**config.mk**
```make
export PLATFORM = asap7
export DESIGN_NAME = i3c_bus_monitor
export DESIGN_NICKNAME = d
export VERILOG_FILES = /design/src/rtl/i3c_bus_monitor_pkg.sv /design/src/rtl/i3c_bus_monitor_filter.sv /design/src/rtl/i3c_bus_monitor.sv
export SDC_FILE = /design/constraint.sdc
export NUM_CORES = 1
export LEC_CHECK = 0
export BUFFER_PORTS_ARGS = -buffer_cell BUFx2_ASAP7_75t_R
export CORE_MARGIN = 1.5
export CORE_UTILIZATION = 59
export CORNER = BC
export DETAILED_ROUTE_END_ITERATION = 8
export GPL_TIMING_DRIVEN = 0
export PLACE_DENSITY = 0.79
export SLEW_MARGIN = 10
export SYNTH_ARGS = -nofsm -noshare
export SYNTH_HDL_FRONTEND = slang
export SYNTH_SLANG_ARGS = --single-unit
```
**constraint.sdc**
```tcl
# times in ps, capacitances in fF
create_clock -name core_clk -period 241 [get_ports core_clk]
set_input_delay 24.1 -clock core_clk [delete_from_list [all_inputs] [get_ports core_clk]]
set_output_delay 24.1 -clock core_clk [all_outputs]
set_load 0.5 [all_outputs]
```
**src/rtl/i3c_bus_monitor_pkg.sv**
```systemverilog
// i3c_bus_monitor_pkg: shared event types and default parameters for the I3C bus monitor
package i3c_bus_monitor_pkg;
  localparam int SYNC_STAGES_DEF = 2;
  localparam int FILT_CYCLES_DEF = 3;
  localparam int FIFO_DEPTH_DEF  = 8;
  typedef enum logic [1:0] {EVT_START, EVT_RSTART, EVT_STOP, EVT_DATA} evt_type_e;
  typedef enum logic {IDLE, FRAME} state_e;
  typedef struct packed {
    evt_type_e   typ;
    logic [7:0]  data;
    logic        bit9;
`ifdef I3C_BUS_MON_TIMESTAMP_EN
    logic [15:0] ts;
`endif
  } evt_t;
endpackage

```
**src/rtl/i3c_bus_monitor_filter.sv**
```systemverilog
// i3c_bus_monitor_filter: synchroniser plus consecutive-sample glitch filter for one bus line
module i3c_bus_monitor_filter #(
  parameter int SYNC_STAGES = 2,
  parameter int FILT_CYCLES = 3
) (
  input  logic core_clk,
  input  logic rst,
  input  logic din,
  output logic dout
);
  localparam int CW = $clog2(FILT_CYCLES + 1);
  logic [SYNC_STAGES-1:0] sync;
  logic [CW-1:0] cnt;
  // shift the raw line in, then toggle the output once the new level has persisted long enough
  always_ff @(posedge core_clk) begin
    if (rst) begin
      sync <= '1;
      cnt  <= '0;
      dout <= 1'b1;
    end else begin
      sync <= SYNC_STAGES'({sync, din});
      if (sync[SYNC_STAGES-1] == dout) cnt <= '0;
      else if (cnt == CW'(FILT_CYCLES - 1)) begin
        dout <= ~dout;
        cnt  <= '0;
      end else cnt <= cnt + 1'b1;
    end
  end
endmodule

```
**src/rtl/i3c_bus_monitor.sv**
```systemverilog
// i3c_bus_monitor: resolves the I3C bus, decodes START/RSTART/STOP/DATA into an event FIFO (optional timestamps via I3C_BUS_MON_TIMESTAMP_EN)
module i3c_bus_monitor
  import i3c_bus_monitor_pkg::*;
#(
  parameter int SYNC_STAGES = SYNC_STAGES_DEF,
  parameter int FILT_CYCLES = FILT_CYCLES_DEF,
  parameter int FIFO_DEPTH  = FIFO_DEPTH_DEF
) (
  input  logic        core_clk,
  input  logic        rst,
  input  logic        scl_o,
  input  logic        sda_o,
  input  logic        sel_od_pp_o,
  input  logic        ctrl_scl_o,
  input  logic        ctrl_sda_o,
  output logic        scl_bus,
  output logic        sda_bus,
  output logic        contention,
  output logic        evt_valid,
  input  logic        evt_ready,
  output logic [1:0]  evt_type,
  output logic [7:0]  evt_data,
  output logic        evt_bit9,
  output logic        bus_busy,
  output logic        overflow,
`ifdef I3C_BUS_MON_TIMESTAMP_EN
  output logic [15:0] evt_ts,
`endif
  input  logic        clr_sticky
);
  localparam int AW = $clog2(FIFO_DEPTH);
  logic scl_f, sda_f, scl_q, sda_q;
  logic start_c, stop_c, scl_rise;
  state_e state;
  logic [3:0] bcnt;
  logic [7:0] shreg;
  logic push;
  evt_t push_evt, head;
  evt_t mem [FIFO_DEPTH];
  logic [AW:0] wr, rd;
  logic empty, full, pop, do_wr;
  assign scl_bus = ctrl_scl_o & scl_o;
  assign sda_bus = ctrl_sda_o & sda_o;
  i3c_bus_monitor_filter #(.SYNC_STAGES(SYNC_STAGES), .FILT_CYCLES(FILT_CYCLES)) u_scl (
    .core_clk(core_clk), .rst(rst), .din(scl_bus), .dout(scl_f));
  i3c_bus_monitor_filter #(.SYNC_STAGES(SYNC_STAGES), .FILT_CYCLES(FILT_CYCLES)) u_sda (
    .core_clk(core_clk), .rst(rst), .din(sda_bus), .dout(sda_f));
  // an SDA edge only counts as START/STOP while SCL is steadily high, so a simultaneous SCL edge wins
  assign scl_rise = scl_f & ~scl_q;
  assign start_c  = scl_f & scl_q & sda_q & ~sda_f;
  assign stop_c   = scl_f & scl_q & ~sda_q & sda_f;
`ifdef I3C_BUS_MON_TIMESTAMP_EN
  logic [15:0] ts_cnt;
  // free-running timestamp base
  always_ff @(posedge core_clk) ts_cnt <= rst ? 16'd0 : ts_cnt + 16'd1;
  assign evt_ts = head.ts;
`endif
  // decode FSM: tracks frame state and registers one event per detected condition
  always_ff @(posedge core_clk) begin
    if (rst) begin
      state    <= IDLE;
      bcnt     <= '0;
      shreg    <= '0;
      push     <= 1'b0;
      push_evt <= '0;
      bus_busy <= 1'b0;
      scl_q    <= 1'b1;
      sda_q    <= 1'b1;
    end else begin
      scl_q <= scl_f;
      sda_q <= sda_f;
      push  <= 1'b0;
`ifdef I3C_BUS_MON_TIMESTAMP_EN
      push_evt.ts <= ts_cnt;
`endif
      if (scl_rise && state == FRAME) begin
        if (bcnt == 4'd8) begin
          push          <= 1'b1;
          push_evt.typ  <= EVT_DATA;
          push_evt.data <= shreg;
          push_evt.bit9 <= sda_f;
          bcnt          <= '0;
        end else begin
          shreg <= {shreg[6:0], sda_f};
          bcnt  <= bcnt + 4'd1;
        end
      end else if (start_c) begin
        push          <= 1'b1;
        push_evt.typ  <= state == IDLE ? EVT_START : EVT_RSTART;
        push_evt.data <= '0;
        push_evt.bit9 <= 1'b0;
        state         <= FRAME;
        bus_busy      <= 1'b1;
        bcnt          <= '0;
      end else if (stop_c && state == FRAME) begin
        push          <= 1'b1;
        push_evt.typ  <= EVT_STOP;
        push_evt.data <= '0;
        push_evt.bit9 <= 1'b0;
        state         <= IDLE;
        bus_busy      <= 1'b0;
      end
    end
  end
  assign empty  = wr == rd;
  assign full   = (wr[AW] != rd[AW]) && (wr[AW-1:0] == rd[AW-1:0]);
  assign pop    = evt_ready & ~empty;
  assign do_wr  = push & (~full | pop);
  assign head   = empty ? '0 : mem[rd[AW-1:0]];
  assign evt_valid = ~empty;
  assign evt_type  = head.typ;
  assign evt_data  = head.data;
  assign evt_bit9  = head.bit9;
  // FIFO storage
  always_ff @(posedge core_clk) if (do_wr) mem[wr[AW-1:0]] <= push_evt;
  // FIFO pointers with an extra wrap bit to tell full from empty
  always_ff @(posedge core_clk) begin
    if (rst) begin
      wr <= '0;
      rd <= '0;
    end else begin
      if (do_wr) wr <= wr + 1'b1;
      if (pop) rd <= rd + 1'b1;
    end
  end
  // sticky flags; a clear beats a same-cycle set
  always_ff @(posedge core_clk) begin
    if (rst || clr_sticky) begin
      overflow   <= 1'b0;
      contention <= 1'b0;
    end else begin
      if (push && full && !pop) overflow <= 1'b1;
      if (sel_od_pp_o && sda_o && !ctrl_sda_o && !scl_f) contention <= 1'b1;
    end
  end
endmodule

```
**asap7_excerpts/config.mk**
```make
# Excerpt of asap7/config.mk
# A value set with ?= is a default, which the design's own settings replace.
export DONT_USE_CELLS          = *x1p*_ASAP7* *xp*_ASAP7*
export DONT_USE_CELLS          += SDF* ICG*
export MIN_ROUTING_LAYER       ?= M2
export MIN_CLK_ROUTING_LAYER   ?= M4
export MAX_ROUTING_LAYER       ?= M7
```
**asap7_excerpts/tech.lef**
```lef
# Excerpt of asap7/lef/asap7_tech_1x_201209.lef
LAYER M2
  TYPE ROUTING ;
  DIRECTION HORIZONTAL ;
  WIDTH 0.018 ;
  PITCH 0.045 0.036 ;
END M2
LAYER M3
  TYPE ROUTING ;
  DIRECTION VERTICAL ;
  PITCH 0.036 ;
  WIDTH 0.018 ;
END M3
LAYER M4
  TYPE ROUTING ;
  DIRECTION HORIZONTAL ;
  PITCH 0.048 ;
  WIDTH 0.024 ;
END M4
LAYER M5
  TYPE ROUTING ;
  DIRECTION VERTICAL ;
  PITCH 0.048 ;
  WIDTH 0.024 ;
END M5
LAYER M6
  TYPE ROUTING ;
  DIRECTION HORIZONTAL ;
  PITCH 0.064 ;
  WIDTH 0.032 ;
END M6
LAYER M7
  TYPE ROUTING ;
  DIRECTION VERTICAL ;
  PITCH 0.064 ;
  WIDTH 0.032 ;
  TYPE ROUTING ;
  DIRECTION VERTICAL ;
END M7
# Excerpt of asap7/lef/asap7sc7p5t_28_R_1x_220121a.lef
SITE asap7sc7p5t
  CLASS CORE ;
  SIZE 0.054 BY 0.270 ;
END asap7sc7p5t
```
**asap7_excerpts/setRC.tcl**
```tcl
# Excerpt of asap7/setRC.tcl
# Resistance in kohm and capacitance in fF, per um of wire. Final timing uses extracted values instead.
set_layer_rc -layer M2 -resistance 4.62311E-02 -capacitance 1.84542E-01
set_layer_rc -layer M3 -resistance 3.63251E-02 -capacitance 1.53955E-01
set_layer_rc -layer M4 -resistance 2.03083E-02 -capacitance 1.89434E-01
set_layer_rc -layer M5 -resistance 1.93005E-02 -capacitance 1.71593E-01
set_layer_rc -layer M6 -resistance 1.18619E-02 -capacitance 1.76146E-01
set_layer_rc -layer M7 -resistance 1.25311E-02 -capacitance 1.47030E-01
set_wire_rc -signal -resistance 3.23151E-02 -capacitance 1.73323E-01
set_wire_rc -clock -resistance 5.13971E-02 -capacitance 1.44549E-01
```
**asap7_excerpts/cells.lib**
```liberty
/* Excerpt of the cell library that the flow read, with its values unchanged. It holds, for a
   selection of cell families, the type with the most instances after synthesis. Some cells of the
   worst setup path after layout are included. Delay tables are given for some arcs of that path,
   cut to the rows and columns near its slews and loads. The other tables are samples, cut to their
   first index points. Units and nominal conditions, the same in each file, are given once.
   Everything else is left out. */
/* asap7/lib/NLDM/asap7sc7p5t_INVBUF_RVT_FF_nldm_220122.lib.gz */
library (asap7sc7p5t_INVBUF_RVT_FF_nldm_211120) {
  delay_model : table_lookup;
  capacitive_load_unit (1,ff);
  leakage_power_unit : "1pW";
  time_unit : "1ps";
  voltage_unit : "1V";
  input_threshold_pct_fall : 50;
  input_threshold_pct_rise : 50;
  nom_temperature : 0;
  nom_voltage : 0.77;
  output_threshold_pct_fall : 50;
  output_threshold_pct_rise : 50;
  slew_lower_threshold_pct_fall : 10;
  slew_lower_threshold_pct_rise : 10;
  slew_upper_threshold_pct_fall : 90;
  slew_upper_threshold_pct_rise : 90;
  operating_conditions (PVT_0P77V_0C) {
    process : 1;
    temperature : 0;
    voltage : 0.77;
  }
  lu_table_template (delay_template_7x7_x1) {
    variable_1 : input_net_transition;
    variable_2 : total_output_net_capacitance;
  }
  cell (BUFx2_ASAP7_75t_R) {
    area : 0.0729;
    pin (Y) {
      direction : output;
      function : "A";
      max_capacitance : 92.16;
      timing () {
        related_pin : "A";
        timing_sense : positive_unate;
        timing_type : combinational;
        cell_fall (delay_template_7x7_x1) {
          index_1 ("5, 10, 20");
          index_2 ("1.44, 2.88, 5.76");
          values ( \
            "13.3951, 15.6055, 19.421", \
            "15.033, 17.2451, 21.0313", \
            "18.1586, 20.3794, 24.1683" \
          );
        }
      }
    }
    pin (A) {
      direction : input;
      capacitance : 0.577042;
    }
  }
  cell (BUFx6f_ASAP7_75t_R) {
    area : 0.1458;
    pin (Y) {
      direction : output;
      function : "A";
      max_capacitance : 184.32;
      timing () {
        related_pin : "A";
        timing_sense : positive_unate;
        timing_type : combinational;
        cell_fall (delay_template_7x7_x1) {
          index_1 ("10, 20");
          index_2 ("2.88, 5.76, 11.52, 23.04");
          values ( \
            "13.3651, 14.9841, 17.745, 22.5971", \
            "16.4406, 18.0847, 20.795, 25.6444" \
          );
        }
      }
    }
    pin (A) {
      direction : input;
      capacitance : 1.33316;
    }
  }
  cell (INVx1_ASAP7_75t_R) {
    area : 0.04374;
    leakage_power () {
      value : 32.6162;
    }
    pin (Y) {
      direction : output;
      function : "!A";
      max_capacitance : 46.08;
    }
    pin (A) {
      direction : input;
      capacitance : 0.683716;
    }
  }
}
/* asap7/lib/NLDM/asap7sc7p5t_OA_RVT_FF_nldm_211120.lib.gz */
library (asap7sc7p5t_OA_RVT_FF_nldm_211120) {
  lu_table_template (delay_template_7x7_x1) {
    variable_1 : input_net_transition;
    variable_2 : total_output_net_capacitance;
  }
  cell (OA211x2_ASAP7_75t_R) {
    area : 0.11664;
    pin (Y) {
      direction : output;
      function : "(A1 * B * C) + (A2 * B * C)";
      max_capacitance : 92.16;
      timing () {
        related_pin : "A2";
        timing_sense : positive_unate;
        timing_type : combinational;
        cell_fall (delay_template_7x7_x1) {
          index_1 ("5, 10, 20");
          index_2 ("1.44, 2.88, 5.76");
          values ( \
            "22.2619, 25.0591, 29.6048", \
            "23.5575, 26.3436, 30.8953", \
            "26.6167, 29.4031, 33.9049" \
          );
        }
      }
    }
    pin (A1) {
      direction : input;
      capacitance : 0.541166;
    }
    pin (A2) {
      direction : input;
      capacitance : 0.570419;
    }
    pin (B) {
      direction : input;
      capacitance : 0.437017;
    }
    pin (C) {
      direction : input;
      capacitance : 0.447261;
    }
  }
}
/* asap7/lib/NLDM/asap7sc7p5t_SIMPLE_RVT_FF_nldm_211120.lib.gz */
library (asap7sc7p5t_SIMPLE_RVT_FF_nldm_250407) {
  lu_table_template (delay_template_7x7) {
    variable_1 : input_net_transition;
    variable_2 : total_output_net_capacitance;
  }
  power_lut_template (power_template_7x7) {
    variable_1 : input_transition_time;
    variable_2 : total_output_net_capacitance;
  }
  cell (AND3x1_ASAP7_75t_R) {
    area : 0.08748;
    pin (Y) {
      direction : output;
      function : "(A * B * C)";
      max_capacitance : 46.08;
      timing () {
        related_pin : "C";
        timing_sense : positive_unate;
        timing_type : combinational;
        cell_fall (delay_template_7x7) {
          index_1 ("5, 10, 20, 40");
          index_2 ("0.72, 1.44");
          values ( \
            "11.4215, 13.3751", \
            "13.1027, 15.0537", \
            "15.9746, 17.9579", \
            "20.0091, 22.0642" \
          );
        }
      }
    }
    pin (A) {
      direction : input;
      capacitance : 0.653322;
    }
    pin (B) {
      direction : input;
      capacitance : 0.612447;
    }
    pin (C) {
      direction : input;
      capacitance : 0.645417;
    }
  }
  cell (AND4x1_ASAP7_75t_R) {
    area : 0.10206;
    cell_leakage_power : 60.849;
    leakage_power () {
      value : 60.849;
    }
    pin (Y) {
      direction : output;
      function : "(A * B * C * D)";
      max_capacitance : 46.08;
      internal_power () {
        related_pin : "D";
        rise_power (power_template_7x7) {
          index_1 ("5, 10, 20");
          index_2 ("0.72, 1.44, 2.88");
          values ( \
            "0.358386, 0.365175, 0.376376", \
            "0.349175, 0.355834, 0.366583", \
            "0.339403, 0.345154, 0.354913" \
          );
        }
      }
    }
    pin (A) {
      direction : input;
      capacitance : 0.65759;
    }
    pin (B) {
      direction : input;
      capacitance : 0.613859;
    }
    pin (C) {
      direction : input;
      capacitance : 0.612111;
    }
    pin (D) {
      direction : input;
      capacitance : 0.630056;
    }
  }
  cell (OR3x1_ASAP7_75t_R) {
    area : 0.08748;
    pin (Y) {
      direction : output;
      function : "(A) + (B) + (C)";
      max_capacitance : 46.08;
      timing () {
        related_pin : "B";
        timing_sense : positive_unate;
        timing_type : combinational;
        cell_fall (delay_template_7x7) {
          index_1 ("10, 20, 40");
          index_2 ("1.44, 2.88, 5.76");
          values ( \
            "22.8326, 27.0857, 34.4821", \
            "25.0305, 29.2927, 36.6892", \
            "28.6273, 33.0291, 40.5594" \
          );
        }
      }
    }
    pin (A) {
      direction : input;
      capacitance : 0.653695;
    }
    pin (B) {
      direction : input;
      capacitance : 0.613187;
    }
    pin (C) {
      direction : input;
      capacitance : 0.646268;
    }
  }
}
/* asap7/lib/NLDM/asap7sc7p5t_SEQ_RVT_FF_nldm_220123.lib */
library (asap7sc7p5t_SEQ_RVT_FF_nldm_220123) {
  lu_table_template (delay_template_7x7) {
    variable_1 : input_net_transition;
    variable_2 : total_output_net_capacitance;
  }
  power_lut_template (passive_power_template_7x1) {
    variable_1 : input_transition_time;
  }
  cell (DFFHQNx1_ASAP7_75t_R) {
    area : 0.2916;
    leakage_power () {
      value : 150.698;
    }
    pin (QN) {
      direction : output;
      function : "IQN";
      max_capacitance : 46.08;
      timing () {
        related_pin : "CLK";
        timing_sense : non_unate;
        timing_type : rising_edge;
        cell_fall (delay_template_7x7) {
          index_1 ("10, 20, 40");
          index_2 ("0.72, 1.44");
          values ( \
            "33.746, 37.3171", \
            "36.461, 40.0331", \
            "40.3932, 43.9543" \
          );
        }
      }
    }
    pin (CLK) {
      direction : input;
      capacitance : 0.52201;
      internal_power () {
        when : "(!D * !QN)";
        fall_power (passive_power_template_7x1) {
          index_1 ("5, 10, 20");
          values ( \
            "0.729938, 0.724046, 0.718802" \
          );
        }
      }
    }
    pin (D) {
      direction : input;
      capacitance : 0.62135;
    }
    ff (IQN,IQNN) {
      clocked_on : "CLK";
      next_state : "!D";
    }
  }
}
```
* Cells and area after synthesis, for the excerpt's cell types
** Instances and area
- DFFHQNx1 :: number 138, area of all instances 40.241 um2
- AND4x1 :: number 74, area of all instances 7.552 um2
- INVx1 :: number 72, area of all instances 3.149 um2
- BUFx2 :: number 57, area of all instances 4.155 um2
- AND3x1 :: number 47, area of all instances 4.112 um2
- OA211x2 :: number 46, area of all instances 5.365 um2
- OR3x1 :: number 42, area of all instances 3.674 um2
- BUFx6f :: number 16, area of all instances 2.333 um2
- other types (24) :: number 241, area of all instances 28.066 um2
- all cells :: number 733, area of all instances 98.648 um2

* Cell delays on the worst setup path of the routed design
Loads are pin plus wire capacitance. Wire resistance can move a delay away from a plain table lookup.
** Launch
- Path kind :: flip-flop to output port
- Launch clock arrival :: 61.0 ps
** Arcs
- DFFHQNx1 :: timing arc CLK->QN, edge in and out rise->fall, wire delay to the input 0.0 ps, input slew 10.7 ps, output load 1.34 fF, cell delay 37.0 ps
- BUFx6f :: timing arc A->Y, edge in and out fall->fall, wire delay to the input 0.0 ps, input slew 16.7 ps, output load 10.55 fF, cell delay 18.3 ps
- BUFx6f :: timing arc A->Y, edge in and out fall->fall, wire delay to the input 1.4 ps, input slew 14.7 ps, output load 7.96 fF, cell delay 17.1 ps
- BUFx6f :: timing arc A->Y, edge in and out fall->fall, wire delay to the input 0.7 ps, input slew 11.1 ps, output load 7.12 fF, cell delay 15.7 ps
- OA211x2 :: timing arc A2->Y, edge in and out fall->fall, wire delay to the input 1.0 ps, input slew 10.4 ps, output load 1.36 fF, cell delay 23.5 ps
- OR3x1 :: timing arc B->Y, edge in and out fall->fall, wire delay to the input 0.2 ps, input slew 10.9 ps, output load 1.82 fF, cell delay 24.0 ps
- AND3x1 :: timing arc C->Y, edge in and out fall->fall, wire delay to the input 0.5 ps, input slew 14.7 ps, output load 0.69 fF, cell delay 14.3 ps
- BUFx2 :: timing arc A->Y, edge in and out fall->fall, wire delay to the input 0.1 ps, input slew 6.1 ps, output load 0.88 fF, cell delay 12.9 ps
** End of the path
- Arrival :: 227.8 ps
- Data required time :: 216.9 ps
- Path slack :: -10.9 ps

==> impl_metrics.yaml <==
worst_setup_path:
  worstPathArrival_ps: 228
  slowest_delay_ps: 37
  required_ps: 217
  worstPathMaxFanout: 10
  crit_type: "flop to output pin"
  crit_path_start_kind: "flop"
  path_common_cell: "BUFx6f"
  crit_chain: "BUFx6f, BUFx6f, BUFx6f, OA211x2, OR3x1, AND3x1, BUFx2"
  crit_slowest_cell: "DFFHQNx1"
  crit_path_end_kind: "output pin"
synth:
  synth.largest_area_cell: "DFFHQNx1"
  async_reset_ff_frac: 0
  ys_seq_elements: 138
  syn-instance-count: 733
  yosysWarnings: 1
  syn-cell-area_um2: 98.6
  ys_top_cells_by_count: "DFFHQNx1, AND4x1, INVx1"
  ys_seq_area_frac: 0.408
  syn_avg_cell_area_um2: 0.135
  synth_ff_type: "DFFHQNx1"
  yosys.cell_count.top_type: "DFFHQNx1"
  synth_cell_type_count: 32
  netlist.area_leader.share: 0.408
  netlist_top_cells_area: "DFFHQNx1, AOI21x1, AND4x1"
  synth_fp_nets: 742
job:
  cap_violations: 0
drt:
  drtAntennaViolNets: 0
  wl_per_cell_um: 2.36
  routed_wl_mm: 2.16
  drc_errors: 0
  vias: 7151
  drt-initial-drc-count: 223
  drtPass1Iterations: 4
  avgViaCountPerCell: 7.82
timing:
  fin_crit_sh: 1.05
  rsz0062_at_grt: "true"
  maxSlewViolCount: 0
  setup_viol: 11
  fmax_ghz: 3.97
  hold_violations: 0
  clock_skew_ps: 4.06
  tightest_slew_ps: 58.5
  setup_slack_ps: -10.9
  period_needed_ps: 252
  maxSlewHeadroom: 0.817
grt:
  grt_max_degree: 17
  overflow: 0
  grt_pass1_wl_mm: 3.34
  grt_use_total: 0.105
  grt_pass1_vias: 6692
status:
  violations: "negative setup slack"
  status: "finished with violations"
floorplan:
  die_h_um: 15.9
  die_area_um2: 254
  coreArea_um2: 164
  row_count: 47
  fp.dieW_um: 15.9
  initial_core_util: 0.602
  io_pins: 26
clock_network:
  clockRootBuffer: "BUFx4"
  cts_max_level: 4
  path_clk_slew_ps: 12
  clock_latency_ps: 62
  cts_tree: "built"
  clock-sinks: 138
  numCtsBuffers: 17
  ctsLongestPathBuffers: 2
placed_design:
  hpwl_mm: 1.55
  finalWeightedCongestion: 0.623
  io_buffers: 24
  placed_area_um2: 103
layout:
  drive_above_1_share: 0.307
  antenna-diode-count: 0
  nets: 818
  fillers: 835
  area_delta_synth_final_pct: 14.3
  finalInstanceArea_um2: 113
  final_util: 0.688
pwr:
  ir_drop_mv: 6.24
  leakage_nw: 85.7
  power.share.sequential: 0.448
  power_switching_uw: 391
  switching_share: 0.194
  p_per_area_nw_per_um2: 17800
  clockPowerShare: 0.512
  p_int_mw: 1.62
  comb_power_share: 0.040
worst_hold_path:
  min_path_type: "primary input to flop"
[cells by family after synthesis]
family | synth area share
AOI/OAI and AO/OA | 0.229
and+or+nand+nor | 0.237
buffers and inverters | 0.109
DFF | 0.408
xor gates and xnor gates | 0.0166
[worst paths after layout]
path / from / endpoint / slack [ps] / cells after the start
setup / recovery: flop / evt_data[3] / -11 / 7
hold / removal: sda_o / u_sda.sync[0] / 3 / 4
setup reg to reg: wr[3] / mem[1][9] / 27 / 7
hold reg to reg: u_sda.sync[0] / u_sda.sync[1] / 32 / 1
[layer usage]
layer | wire [um] | global-route usage | share of wire
M7 | 0 | 0 | 0
M6 | 0 | 0 | 0
M5 | 56 | 0.0280 | 0.026
M4 | 267 | 0.0308 | 0.12
M3 | 1120 | 0.226 | 0.52
M2 | 709 | 0.224 | 0.33
[placed cells by master, fill, tap and decap left out, types with 3 or more instances in the layout]
| cell | n |
|---|---|
| XNOR2x2 | 4 |
| AOI211x1 | 7 |
| BUFx12 | 5 |
| XOR2x2 | 4 |
| OR4x1 | 8 |
| OR2x2 | 3 |
| NOR2x1 | 11 |
| BUFx12f | 4 |
| AND3x1 | 47 |
| BUFx10 | 16 |
| BUFx2 | 89 |
| OA21x2 | 11 |
| AND2x2 | 7 |
| OAI22x1 | 9 |
| AO31x2 | 3 |
| OAI21x1 | 3 |
| INVx1 | 71 |
| AO21x1 | 11 |
| OR3x1 | 42 |
| AOI22x1 | 22 |
| AOI21x1 | 69 |
| DFFHQNx1 | 134 |
| BUFx4f | 6 |
| OA211x2 | 46 |
| NAND2x1 | 52 |
| BUFx3 | 21 |
| AND4x1 | 74 |
| BUFx6f | 23 |
| DFFHQNx2 | 4 |
[worst max-delay path: cells and delay by family (launching register included)]
family / cells / cell delay [ps]
buffers and inverters: 4 / 64
and+or+nand+nor: 2 / 38
AOI/OAI and AO/OA: 1 / 23
DFF: 1 / 37
[timing repair]
action	4_1_cts	5_1_grt
gates cloned	1	0
pin swaps	0	1
setup buffers	6	10
gates resized for setup	33	2
hold endpoints to repair	9	0
endpoints found under the setup margin	12	12
hold buffers	17	0
[flip-flops by register name, indices dropped and copies added (netlist names), named ones only]
name,count
shreg,8
push_evt,11
contention,1
wr,4
scl_q,1
u_scl.dout,1
u_sda.cnt,2
overflow,1
mem,88
u_scl.sync,2
u_sda.dout,1
bcnt,4
push,1
state,1
rd,4
sda_q,1
u_scl.cnt,2
u_sda.sync,2
[per-stage QoR]
stage / power, mW / hold WS, ps / setup TNS (ps) / setup slack [ps] / cells
3_3_place_gp: 1.00 / 31.0 / 0 / 27.6 / 851
5_1_grt: 2.04 / 1.22 / -167 / -16.8 / 915
6_report: 2.01 / 2.98 / -89.5 / -10.9 / 915
3_5_place_dp: 1.00 / 31.2 / 0 / 26.9 / 851
4_1_cts: 2.01 / 0.300 / -80.2 / -8.66 / 905
2_1_floorplan: 0.987 / 27.1 / 0 / 56.2 / 733
[cell type report]
| class | count | area, um2 | share of cell area |
|---|---|---|---|
| Timing Repair Buffer | 58 | 4.51 | 0.0400 |
| Sequential cell | 138 | 40.3 | 0.357 |
| Inverter | 72 | 3.16 | 0.0281 |
| Clock buffer | 30 | 5.98 | 0.0530 |
| Tap cell | 94 | 2.74 | 0.0243 |
| Multi-Input combinational cell | 443 | 47.6 | 0.422 |
| Buffer | 79 | 8.35 | 0.0741 |
| Clock inverter | 1 | 0.0729 | 0.000647 |
[power groups by stage]
stage	registers (mW)	clock network, mW	logic, mW
detailed placement	0.928	0	0.0739
global route	0.901	1.06	0.0839
global placement	0.928	0	0.0729
CTS	0.901	1.03	0.0801
floorplan	0.927	0	0.0601
finish	0.901	1.03	0.0815
Note: power is estimated with default switching activity, not from simulation.
